## src/rtl/ccff_loader.sv

```systemverilog
// ccff_loader: streams host words LSB-first into a configuration flip-flop chain, with an optional tail-compare verify pass.
// Latency: start -> FETCH on the sampling edge; each word costs one FETCH cycle plus DATA_W SHIFT cycles.
// Backpressure: din_ready is high only in FETCH; a host stall keeps the chain clock gate closed and the counters frozen.
module ccff_loader #(
   parameter int CHAIN_LEN = 48,
   parameter int DATA_W    = 8,
   parameter int CNT_W     = 16
) (
   input  logic              prog_clk,
   input  logic              pReset,
   input  logic              start,
   input  logic              verify,
   input  logic [DATA_W-1:0] din,
   input  logic              din_valid,
   output logic              din_ready,
   output logic              ccff_head,
   output logic              chain_clk_en,
   input  logic              ccff_tail,
   output logic              busy,
   output logic              done,
   output logic              err,
   output logic [CNT_W-1:0]  bit_cnt
);

   // Bit index only ever holds 0..DATA_W-1; DATA_W >= 2 keeps this at least 1 bit wide.
   localparam int IDX_W = $clog2(DATA_W);

   localparam logic [1:0] S_IDLE  = 2'd0;
   localparam logic [1:0] S_FETCH = 2'd1;
   localparam logic [1:0] S_SHIFT = 2'd2;
   localparam logic [1:0] S_DONE  = 2'd3;

   // Terminal values compared against the current (pre-increment) counters, so the
   // exit decision is made on the same edge that shifts the last bit.
   localparam logic [IDX_W-1:0] IDX_LAST = IDX_W'(DATA_W - 1);
   localparam logic [CNT_W-1:0] CNT_LAST = CNT_W'(CHAIN_LEN - 1);

   logic [1:0]        state_q, state_d;
   logic [DATA_W-1:0] buf_q,   buf_d;
   logic [IDX_W-1:0]  idx_q,   idx_d;
   logic [CNT_W-1:0]  cnt_q,   cnt_d;
   logic              err_q,   err_d;
   logic              vmode_q, vmode_d;
   logic              head_q,  head_d;
   logic              en_q,    en_d;

   // Next-state logic: head/enable are computed one cycle ahead so both leave the block straight from flops.
   always_comb begin
      state_d = state_q;
      buf_d   = buf_q;
      idx_d   = idx_q;
      cnt_d   = cnt_q;
      err_d   = err_q;
      vmode_d = vmode_q;
      head_d  = head_q;
      en_d    = en_q;

      case (state_q)
         S_IDLE, S_DONE: begin
            // A start in IDLE/DONE wins over any concurrent din_valid; data is only taken in FETCH.
            if (start) begin
               state_d = S_FETCH;
               vmode_d = verify;
               cnt_d   = '0;
               err_d   = 1'b0;
               head_d  = 1'b0;
               en_d    = 1'b0;
            end
         end

         S_FETCH: begin
            if (din_valid) begin
               state_d = S_SHIFT;
               buf_d   = din;
               idx_d   = '0;
               head_d  = din[0];
               en_d    = 1'b1;
            end
         end

         S_SHIFT: begin
            // This edge shifts head_q into the chain.
            cnt_d = cnt_q + CNT_W'(1);
            idx_d = idx_q + IDX_W'(1);

            // In a verify pass the tail returns bit k of the previous identical pass
            // exactly while bit k is presented, so any difference is a chain fault.
            if (vmode_q && (ccff_tail != head_q)) begin
               err_d = 1'b1;
            end

            if (cnt_q == CNT_LAST) begin
               // Last chain bit: leftover bits of the final word are dropped.
               state_d = S_DONE;
               head_d  = 1'b0;
               en_d    = 1'b0;
            end else if (idx_q == IDX_LAST) begin
               state_d = S_FETCH;
               head_d  = 1'b0;
               en_d    = 1'b0;
            end else begin
               buf_d  = buf_q >> 1;
               head_d = buf_q[1];
               en_d   = 1'b1;
            end
         end

         default: begin
            state_d = S_IDLE;
            head_d  = 1'b0;
            en_d    = 1'b0;
         end
      endcase
   end

   // State registers with synchronous active-low reset; a reset mid-pass aborts at once.
   always_ff @(posedge prog_clk) begin
      if (!pReset) begin
         state_q <= S_IDLE;
         buf_q   <= '0;
         idx_q   <= '0;
         cnt_q   <= '0;
         err_q   <= 1'b0;
         vmode_q <= 1'b0;
         head_q  <= 1'b0;
         en_q    <= 1'b0;
      end else begin
         state_q <= state_d;
         buf_q   <= buf_d;
         idx_q   <= idx_d;
         cnt_q   <= cnt_d;
         err_q   <= err_d;
         vmode_q <= vmode_d;
         head_q  <= head_d;
         en_q    <= en_d;
      end
   end

   assign din_ready    = (state_q == S_FETCH);
   assign busy         = (state_q == S_FETCH) || (state_q == S_SHIFT);
   assign done         = (state_q == S_DONE);
   assign err          = err_q;
   assign bit_cnt      = cnt_q;
   assign ccff_head    = head_q;
   assign chain_clk_en = en_q;

endmodule

```

## config.mk

```make
export PLATFORM = asap7
export DESIGN_NAME = ccff_loader
export DESIGN_NICKNAME = d
export VERILOG_FILES = /design/src/rtl/ccff_loader.sv
export SDC_FILE = /design/constraint.sdc
export NUM_CORES = 1
export LEC_CHECK = 0
export ABC_AREA = 0
export CORE_MARGIN = 2.5
export CORE_UTILIZATION = 41
export CORNER = BC
export DETAILED_ROUTE_END_ITERATION = 8
export DONT_BUFFER_PORTS = 1
export RECOVER_POWER = 100
export SETUP_SLACK_MARGIN = 5.0
export SLEW_MARGIN = 10
export SYNTH_ARGS = -nofsm -noshare
export SYNTH_HDL_FRONTEND = slang
export SYNTH_SLANG_ARGS = --single-unit
```

## constraint.sdc

```tcl
# times in ps, capacitances in fF
create_clock -name prog_clk -period 210 [get_ports prog_clk]
set_input_delay 21 -clock prog_clk [delete_from_list [all_inputs] [get_ports prog_clk]]
set_output_delay 21 -clock prog_clk [all_outputs]
set_load 1 [all_outputs]
```

==> results.py, run 1 <==
metrics = {
    "run_status": {
        "status": "completed",
    },
    "flow_run": {
        "max_cap_violations": 0,
    },
    "yosys": {
        "yosysWarnings": 1,
        "synth.most_common_cell": "INVx1",
        "ys_ff_latch": 32,
        "synth_fp_nets": 223,
        "syn_area_per_cell_um2": 0.122,
        "syn_inst": 209,
        "synth_ff_type": "DFFHQNx1",
        "synth_top_area_share_pct": 36.6,
        "seq_area_frac_synth_pct": 36.6,
        "synth_common_cells": "INVx1 (37), DFFHQNx1 (32), OA211x2 (17)",
        "async_reset_ff_share_pct": 0,
        "synth_area_leaders": "DFFHQNx1 (37%), OA211x2 (7.8%), INVx1 (6.4%)",
        "netlist_area_um2": 25.5,
        "yosysUniqueCellTypes": 26,
        "synth_area_leader_cell": "DFFHQNx1",
    },
    "clock_network": {
        "clkSlewWorstSetupHoldPaths_ps": 23,
        "clk-insertion-delay-late_ps": 37,
        "root_buffer": "BUFx2",
        "clock_tree.buffer_depth": 2,
        "cts.sinks": 32,
        "htreeDepth": 2,
        "cts_setup_buffers": 0,
        "tritoncts": "built",
        "cts-buffers-inserted": 5,
    },
    "cells_and_area": {
        "layout.nets": 242,
        "fillers": 330,
        "diodes": 0,
        "register_area_um2": 9.33,
        "multi_input_area_um2": 13.9,
        "area_growth_pct": 12.6,
        "drive_gt1_share_pct": 31.1,
    },
    "grt": {
        "grt_start_max_net_pins": 23,
        "grt_pass1_wl_um": 942,
        "grt_usage_pct": 4.42,
        "grt_pass1_vias": 1900,
        "overflow": 0,
    },
    "timing": {
        "worst_slew_pin_slew_ps": 58.3,
        "rsz0062_at_grt": "no",
        "post-route-min-period_ps": 199,
        "drv_slew": 0,
        "final_hold_viol_count": 0,
        "skew_ps": 3.69,
        "fin_setup_tns_ps": 0,
        "timing.final.ws_setup_ps": 10.6,
        "relSlewSlack_pct": 81.8,
        "max_freq_mhz": 5020,
        "post-route-period-util_pct": 94.9,
        "setup_viol": 0,
    },
    "floorplan": {
        "rows": 28,
        "dieArea_um2": 166,
        "start_util_pct": 43.1,
        "boundaryPins": 36,
        "die_h_um": 12.9,
        "core-area_um2": 59.2,
        "die_x_um": 12.9,
    },
    "pwr": {
        "p_leak_nw": 17.4,
        "switchingPower_mw": 0.311,
        "seq_power_share_pct": 39.8,
        "sw_frac_of_total_pct": 36.9,
        "clockPowerShare_pct": 15.6,
        "p_comb_share_pct": 44.6,
        "p_int_mw": 0.533,
        "vdd_drop_max_uv": 6740,
        "power_density_mw_per_mm2": 29400,
    },
    "critical_path": {
        "path_class": "register to register",
        "end_kind": "register",
        "startpoint_type": "register",
        "critical_path_required_ps": 240,
        "startpoint": "bit_cnt[1]",
        "r2r-start": "bit_cnt[1]",
        "crit_fanout": 7,
        "arrival_ps": 229,
    },
    "routing": {
        "detail_route.vias_per_cell": 6.94,
        "routed_wl_um": 602,
        "dr.pass1.iters": 4,
        "drtAntennaViolNets": 0,
        "drc": 0,
        "via_count": 1972,
        "wl_per_cell_um": 2.12,
        "drt-initial-drc-count": 52,
    },
    "placed_design": {
        "place.gp.congestion": 0.523,
        "io_buffer_count": 0,
        "pre_cts_ws_ps": 10.4,
        "dp_hpwl_um": 471,
    },
    "worst_hold_path": {
        "min_from": "din_valid",
        "hp-class": "input pin to register",
    },
}
## final timing paths
check / slack (ps) / cells after the start / to
setup reg to reg: 11 / 5 / bit_cnt[9]
hold reg to reg: 49 / 1 / bit_cnt[4]
hold / removal: 3 / 3 / idx_q[1]
setup / recovery: 11 / 5 / bit_cnt[9]
## cells by family after synthesis
| family | count (synthesis) | share of synthesized area, % |
|---|---|---|
| XOR/XNOR | 7 | 4.58 |
| flip-flops | 32 | 36.6 |
| buffers and inverters | 45 | 8.70 |
| AO/OA/AOI/OAI | 55 | 24.6 |
| AND/OR/NAND/NOR | 70 | 25.5 |
## flip-flops by register name (all words and copies together) (netlist names)
register / count
idx_q: 3
bit_cnt: 16
state_q: 2
ccff_head: 1
vmode_q: 1
err: 1
chain_clk_en: 1
buf_q: 7
## critical path, stage by stage (launching register included)
cell      delay, ps
DFFHQNx1         48
OR4x1            42
OR5x1            44
OR5x1            35
INVx1             7
OA21x2           15
## per-layer routing
layer	vias to the layer above	routed length [µm]	share of wire [%]	global-route usage, %
M1	764	-	-	-
M6	0	0	0	0
M2	1067	219	36	8.88
M3	117	281	47	8.55
M4	24	72	12	2.31
M7	-	0	0	0
M5	0	29	4.8	1.82
## power groups by stage
stage	registers (mW)	clock network, mW	logic [mW]
floorplan	0.342	0	0.328
global placement	0.346	0	0.370
detailed placement	0.346	0	0.375
CTS	0.336	0.134	0.381
global route	0.338	0.141	0.398
finish	0.336	0.131	0.377
## cell type report
class	instances	share of cell area, %
sequential	32	32.5
timing repair buffer	20	5.54
inverter	37	5.64
clock buffer	7	2.08
tap	56	5.69
multi-input combinational	132	48.5
## cells in the final DEF, fill, tap and decap left out
| cell type | instances |
|---|---|
| INVx1 | 37 |
| DFFHQNx1 | 32 |
| BUFx2 | 20 |
| OA211x2 | 17 |
| AND2x2 | 13 |
| AO21x1 | 13 |
| AND3x1 | 13 |
| NAND2x1 | 12 |
| OR3x1 | 11 |
| OA21x2 | 9 |
| AO221x1 | 7 |
| NOR2x1 | 6 |
| OR5x1 | 5 |
| XNOR2x2 | 4 |
| AND4x1 | 4 |
| OR4x1 | 4 |
| BUFx3 | 4 |
| OAI21x1 | 3 |
| XNOR2x1 | 3 |
| AOI21x1 | 2 |
| AO32x1 | 2 |
| BUFx4f | 2 |
| AND5x1 | 1 |
| NOR3x1 | 1 |
| AOI211x1 | 1 |
| OA31x2 | 1 |
| BUFx6f | 1 |
## timing repair
item	4_1_cts	5_1_grt
gates resized for setup	0	0
hold endpoints to repair	25	1
hold buffers	4	1
## metrics by stage
stage | area, µm² | power, mW | util, % | std cells | hold WS [ps]
5_1_grt | 28.7 | 0.877 | 48.5 | 284 | 0.873
4_1_cts | 28.8 | 0.851 | 48.6 | 283 | 0.992
3_3_place_gp | 27.9 | 0.717 | 47.1 | 272 | 25.1
6_report | 28.7 | 0.844 | 48.5 | 284 | 2.50
2_1_floorplan | 25.5 | 0.669 | - | 209 | 28.7
3_5_place_dp | 27.9 | 0.722 | 47.1 | 272 | 24.2
No activity file was read; power rests on OpenSTA's default activity.
==> inputs of run 2 (changes only) <==
--- a/config.mk
+++ b/config.mk
@@ -7,10 +7,11 @@
 export LEC_CHECK = 0
 export ABC_AREA = 0
 export CORE_MARGIN = 2.5
-export CORE_UTILIZATION = 41
+export CORE_UTILIZATION = 51
 export CORNER = BC
 export DETAILED_ROUTE_END_ITERATION = 8
 export DONT_BUFFER_PORTS = 1
+export PLACE_DENSITY = 0.69
 export RECOVER_POWER = 100
 export SETUP_SLACK_MARGIN = 5.0
 export SLEW_MARGIN = 10
==> constraint.sdc (replaced) <==
# times in ps, capacitances in fF
create_clock -name prog_clk -period 210 [get_ports prog_clk]
set_input_delay 21 -clock prog_clk [delete_from_list [all_inputs] [get_ports prog_clk]]
set_output_delay 21 -clock prog_clk [all_outputs]
set_load 0.5 [all_outputs]
==> results.py, run 2 (same netlist as run 1, synthesis figures left out) <==
metrics = {
    "timing": {
        "fin_setup_tns_ps": 0,
        "skew_ps": 2.54,
        "post-route-min-period_ps": 199,
        "relSlewSlack_pct": 82.5,
        "rsz0062_at_grt": "no",
        "max_freq_mhz": 5030,
        "final_hold_viol_count": 0,
        "worst_slew_pin_slew_ps": 56.0,
        "post-route-period-util_pct": 94.6,
        "setup_viol": 0,
        "drv_slew": 0,
    },
    "cells_and_area": {
        "area_growth_pct": 10.8,
        "drive_gt1_share_pct": 31.0,
        "layout.nets": 239,
        "final_cell_mix": "INVx1 (37), DFFHQNx1 (32), BUFx2 (22)",
        "largest_reg_flops": 16,
        "diodes": 0,
        "final_common_cell": "INVx1",
        "fin_util_pct": 59.6,
        "fin_cells": 276,
        "fillers": 251,
    },
    "critical_path": {
        "startpoint": "state_q[1]",
        "path_class": "register to register",
        "reg2regPathDepth": 5,
        "r2r_slack_ps": 11,
        "startpoint_type": "register",
        "crit_end": "buf_q[4]",
        "end_kind": "register",
        "arrival_ps": 229,
        "crit_fanout": 9,
        "critPathTopFamily": "flip-flops",
        "cp_num_cells": 5,
        "slowest_delay_ps": 59,
        "r2r-start": "state_q[1]",
        "rr_endpoint": "buf_q[4]",
        "critical_path_required_ps": 240,
        "cp_num_buf_inv": 2,
        "path_cells": "INVx1 -> BUFx2 -> NAND2x1 -> AO221x1 -> OA211x2",
        "slowest_stage": "DFFHQNx1",
    },
    "run_status": {
        "status": "completed",
    },
    "routing": {
        "drt-initial-drc-count": 57,
        "wl_per_cell_um": 2.05,
        "via_count": 1946,
        "detail_route.vias_per_cell": 7.05,
        "drc": 0,
        "drtAntennaViolNets": 0,
        "dr.pass1.iters": 4,
        "routed_wl_um": 567,
    },
    "pwr": {
        "power_density_mw_per_mm2": 29400,
        "p_leak_nw": 17.1,
        "vdd_drop_max_uv": 6940,
    },
    "clock_network": {
        "tritoncts": "built",
        "cts_hold_buf": 4,
        "htreeDepth": 2,
        "clock_tree.buffer_depth": 2,
        "root_buffer": "BUFx2",
        "cts.sinks": 32,
        "clk-insertion-delay-late_ps": 37,
        "clkSlewWorstSetupHoldPaths_ps": 21,
        "cts_resized": 0,
        "cts_setup_buffers": 0,
        "cts-buffers-inserted": 5,
    },
    "placed_design": {
        "place.gp.congestion": 0.518,
        "io_buffer_count": 0,
        "dp_hpwl_um": 438,
        "dp_cells": 264,
    },
    "flow_run": {
        "max_cap_violations": 0,
    },
    "floorplan": {
        "rows": 25,
        "boundaryPins": 36,
        "die_x_um": 12.1,
        "die_h_um": 12.1,
        "core-area_um2": 47.4,
        "dieArea_um2": 146,
        "start_util_pct": 53.8,
    },
    "worst_hold_path": {
        "hp-class": "input pin to register",
    },
    "grt": {
        "grt_pass1_wl_um": 894,
        "grt_start_max_net_pins": 23,
        "overflow": 0,
        "grt_usage_pct": 4.66,
        "grt_pass1_vias": 1778,
    },
}
run 2: metal layers:
layer / track usage, % / up-vias / part of all wire, % / wire length (µm)
M4: 2.92 / 28 / 14 / 78
M2: 9.74 / 1029 / 37 / 209
M3: 8.60 / 128 / 44 / 249
M6: 0 / 0 / 0 / 0
M7: 0 / - / 0 / 0
M5: 1.57 / 0 / 5.1 / 29
M1: - / 761 / - / -
run 2: power by group:
group,total [mW],switching [mW],internal (mW)
combinational,0.364,0.200,0.164
clock,0.132,0.0770,0.0555
sequential,0.335,0.0283,0.307
run 2: worst min path at each step:
stage	start	to	slack, ps	cells after the start
2_1_floorplan	pReset	bit_cnt[5]	29	2
3_3_place_gp	pReset	bit_cnt[9]	24	1
3_5_place_dp	pReset	bit_cnt[9]	24	1
4_1_cts	din_valid	idx_q[1]	2	3
5_1_grt	verify	vmode_q	1	2
6_report	din_valid	idx_q[1]	3	3
run 2: worst reg2reg max path, delay by kind of cell, from the launching register on:
| family | cells | stage delay, ps |
|---|---|---|
| AO/OA/AOI/OAI | 2 | 47 |
| buffers and inverters | 2 | 56 |
| flip-flops | 1 | 59 |
| AND/OR/NAND/NOR | 1 | 30 |
run 2: cell type report:
class                      count  area (µm²)  area share [%]
sequential                    32        9.33            33.0
tap                           50        1.46            5.16
multi-input combinational    132        13.9            49.4
inverter                      37        1.62            5.73
clock buffer                   8       0.627            2.22
timing repair buffer          17        1.27            4.49
run 2: per-stage QoR:
stage	power, mW	area [µm²]	hold slack (ps)	setup WS [ps]
5_1_grt	0.862	28.2	1.04	5.32
3_3_place_gp	0.705	27.5	23.7	14.7
6_report	0.832	28.2	2.94	11.2
3_5_place_dp	0.708	27.5	23.8	11.7
2_1_floorplan	0.666	25.5	28.7	9.63
4_1_cts	0.837	28.4	1.88	13.7
==> inputs of run 3 (changes only) <==
--- a/config.mk
+++ b/config.mk
@@ -5,7 +5,7 @@
 export SDC_FILE = /design/constraint.sdc
 export NUM_CORES = 1
 export LEC_CHECK = 0
-export ABC_AREA = 0
+export ABC_AREA = 1
 export CORE_MARGIN = 2.5
 export CORE_UTILIZATION = 51
 export CORNER = BC
==> results.py, run 3 <==
metrics = {
    "yosys": {
        "syn_area_per_cell_um2": 0.119,
        "synth_comb_area_leader": "simple AND/OR/NAND/NOR gates",
        "synth_xor_area_share_pct": 0.539,
        "synth_area_leaders": "DFFHQNx1 (31%), NOR2x1 (10%), NAND2x1 (7.4%)",
        "synth-compound-area-share_pct": 23.9,
        "synth_fp_nets": 264,
        "synth_common_cells": "NOR2x1 (35), INVx1 (34), DFFHQNx1 (32)",
        "synth_top_area_share_pct": 31.4,
        "synthSimpleGateAreaFrac_pct": 34.0,
        "synth_adder_area_share_pct": 0,
        "yosysUniqueCellTypes": 29,
        "ys_ff_latch": 32,
        "seq_area_frac_synth_pct": 31.4,
        "synth_ff_type": "DFFHQNx1",
        "netlist_area_um2": 29.7,
        "async_reset_ff_share_pct": 0,
        "yosysWarnings": 1,
        "synth_area_leader_cell": "DFFHQNx1",
        "syn_inst": 250,
        "synth.most_common_cell": "NOR2x1",
    },
    "timing": {
        "final_hold_viol_count": 0,
        "setup_viol": 0,
        "post-route-min-period_ps": 200,
        "max_freq_mhz": 4990,
        "relSlewSlack_pct": 84.9,
        "timing.final.ws_setup_ps": 9.67,
        "post-route-period-util_pct": 95.4,
        "drv_slew": 0,
        "rsz0062_at_grt": "no",
        "worst_slew_pin_slew_ps": 48.3,
        "fin_setup_tns_ps": 0,
        "skew_ps": 3.39,
    },
    "worst_hold_path": {
        "hp-class": "input pin to register",
        "min_from": "start",
    },
    "pwr": {
        "power_density_mw_per_mm2": 18800,
        "p_comb_share_pct": 32.8,
        "p_int_mw": 0.388,
        "clockPowerShare_pct": 22.0,
        "p_leak_nw": 18.7,
        "switchingPower_mw": 0.223,
        "total_power_mw": 0.610,
        "sw_frac_of_total_pct": 36.5,
        "seq_power_share_pct": 45.2,
        "vdd_drop_max_uv": 4330,
    },
    "grt": {
        "grt_usage_pct": 4.60,
        "grt_pass1_wl_um": 956,
        "grt_start_max_net_pins": 17,
        "overflow": 0,
        "grt_pass1_vias": 1918,
    },
    "floorplan": {
        "rows": 27,
        "die_x_um": 12.6,
        "start_util_pct": 54.0,
        "boundaryPins": 36,
        "core-area_um2": 55.1,
        "dieArea_um2": 160,
        "die_h_um": 12.6,
    },
    "cells_and_area": {
        "largest_reg_flops": 16,
        "multi_input_area_um2": 17.3,
        "drive_gt1_share_pct": 22.4,
        "area_growth_pct": 9.02,
        "final_common_cell": "NOR2x1",
        "final_cell_mix": "NOR2x1 (37), INVx1 (36), DFFHQNx1 (31)",
        "layout.nets": 281,
        "diodes": 0,
        "register_area_um2": 9.35,
        "fillers": 323,
    },
    "critical_path": {
        "arrival_ps": 231,
        "path_class": "register to register",
        "r2r-start": "bit_cnt[0]",
        "crit_fanout": 6,
        "critical_path_required_ps": 241,
        "startpoint_type": "register",
        "startpoint": "bit_cnt[0]",
        "end_kind": "register",
    },
    "placed_design": {
        "dp_hpwl_um": 466,
        "place.gp.congestion": 0.540,
        "io_buffer_count": 0,
        "pre_cts_ws_ps": 13.4,
    },
    "routing": {
        "drtAntennaViolNets": 0,
        "wl_m3_um": 261,
        "routed_wl_um": 589,
        "wl_m2_um": 225,
        "drc": 0,
        "dr.pass1.iters": 3,
        "via_count": 2022,
        "detail_route.vias_per_cell": 6.28,
        "wl_m4_um": 79,
        "drt-initial-drc-count": 33,
        "wl_per_cell_um": 1.83,
    },
    "clock_network": {
        "htreeDepth": 2,
        "cts-buffers-inserted": 5,
        "cts.sinks": 32,
        "clkSlewWorstSetupHoldPaths_ps": 23,
        "clk-insertion-delay-late_ps": 38,
        "root_buffer": "BUFx2",
        "tritoncts": "built",
        "clock_tree.buffer_depth": 2,
    },
    "run_status": {
        "status": "completed",
    },
    "flow_run": {
        "max_cap_violations": 0,
    },
}
## run 3: changes by cell type after synthesis, sizes merged, moves of 9 or more
cell / delta
NOR2: +32
NAND2: +15
AOI21: +14
OA211: -14
NAND3: +13
OR3: -11
OAI21: +9
## run 3: cell families (layout without fill, tap and decap cells)
group,Yosys count,count (layout)
compound gates,65,65
buf+inv,53,71
simple gates,99,99
flops,32,32
xor+xnor,1,1
## run 3: timing repair
action | in CTS | in global routing
setup buffers | 0 | 0
resized for setup | 0 | 1
endpoints found under the setup margin | 0 | 7
hold buffers | 11 | 0
hold endpoints to repair | 18 | 0
## run 3: stage by stage
step / std cells / hold WS, ps / area [µm²] / util [%]
floorplan: 250 / 31.6 / 29.7 / -
global route: 322 / 1.02 / 32.4 / 58.8
global placement: 303 / 23.7 / 31.2 / 56.6
CTS: 322 / 1.64 / 32.6 / 59.2
detailed placement: 303 / 23.9 / 31.2 / 56.6
finish: 322 / 3.01 / 32.4 / 58.8
## run 3: area by class of cell
type	instances	share of cell area [%]
clock buffers	8	1.93
inverters	41	5.98
multi-input cells	165	53.2
flip-flops and latches	32	28.8
well taps	54	4.86
repair buffers	22	5.17
## run 3: power by group through the flow
stage               sequential [mW]  combinational, mW  clock (mW)
finish                        0.276              0.200       0.134
global route                  0.277              0.212       0.143
CTS                           0.276              0.205       0.136
detailed placement            0.286              0.198           0
global placement              0.286              0.198           0
floorplan                     0.283              0.185           0
## run 3: path summary, 6_finish.rpt
kind | to | slack [ps] | cells past startpoint
setup / recovery | bit_cnt[9] | 10 | 8
hold reg to reg | bit_cnt[7] | 41 | 1
hold / removal | vmode_q | 3 | 2
setup reg to reg | bit_cnt[9] | 10 | 8
## run 3: metal layers
layer	vias to the layer above	share of wire, %	track usage, %
M3	119	44	8.42
M4	30	13	2.97
M7	-	0	0
M1	835	-	-
M2	1038	38	9.79
M6	0	0	0
M5	0	3.7	1.33
## run 3: worst max-delay path, stage by stage, from the launching register on
cell	delay, ps
DFFHQNx2	51
NOR2x2	18
NAND2x2	20
NOR2x1	26
AND2x4	28
NAND3x1	17
OAI21x1	11
NOR2x1	8
BUFx2	13
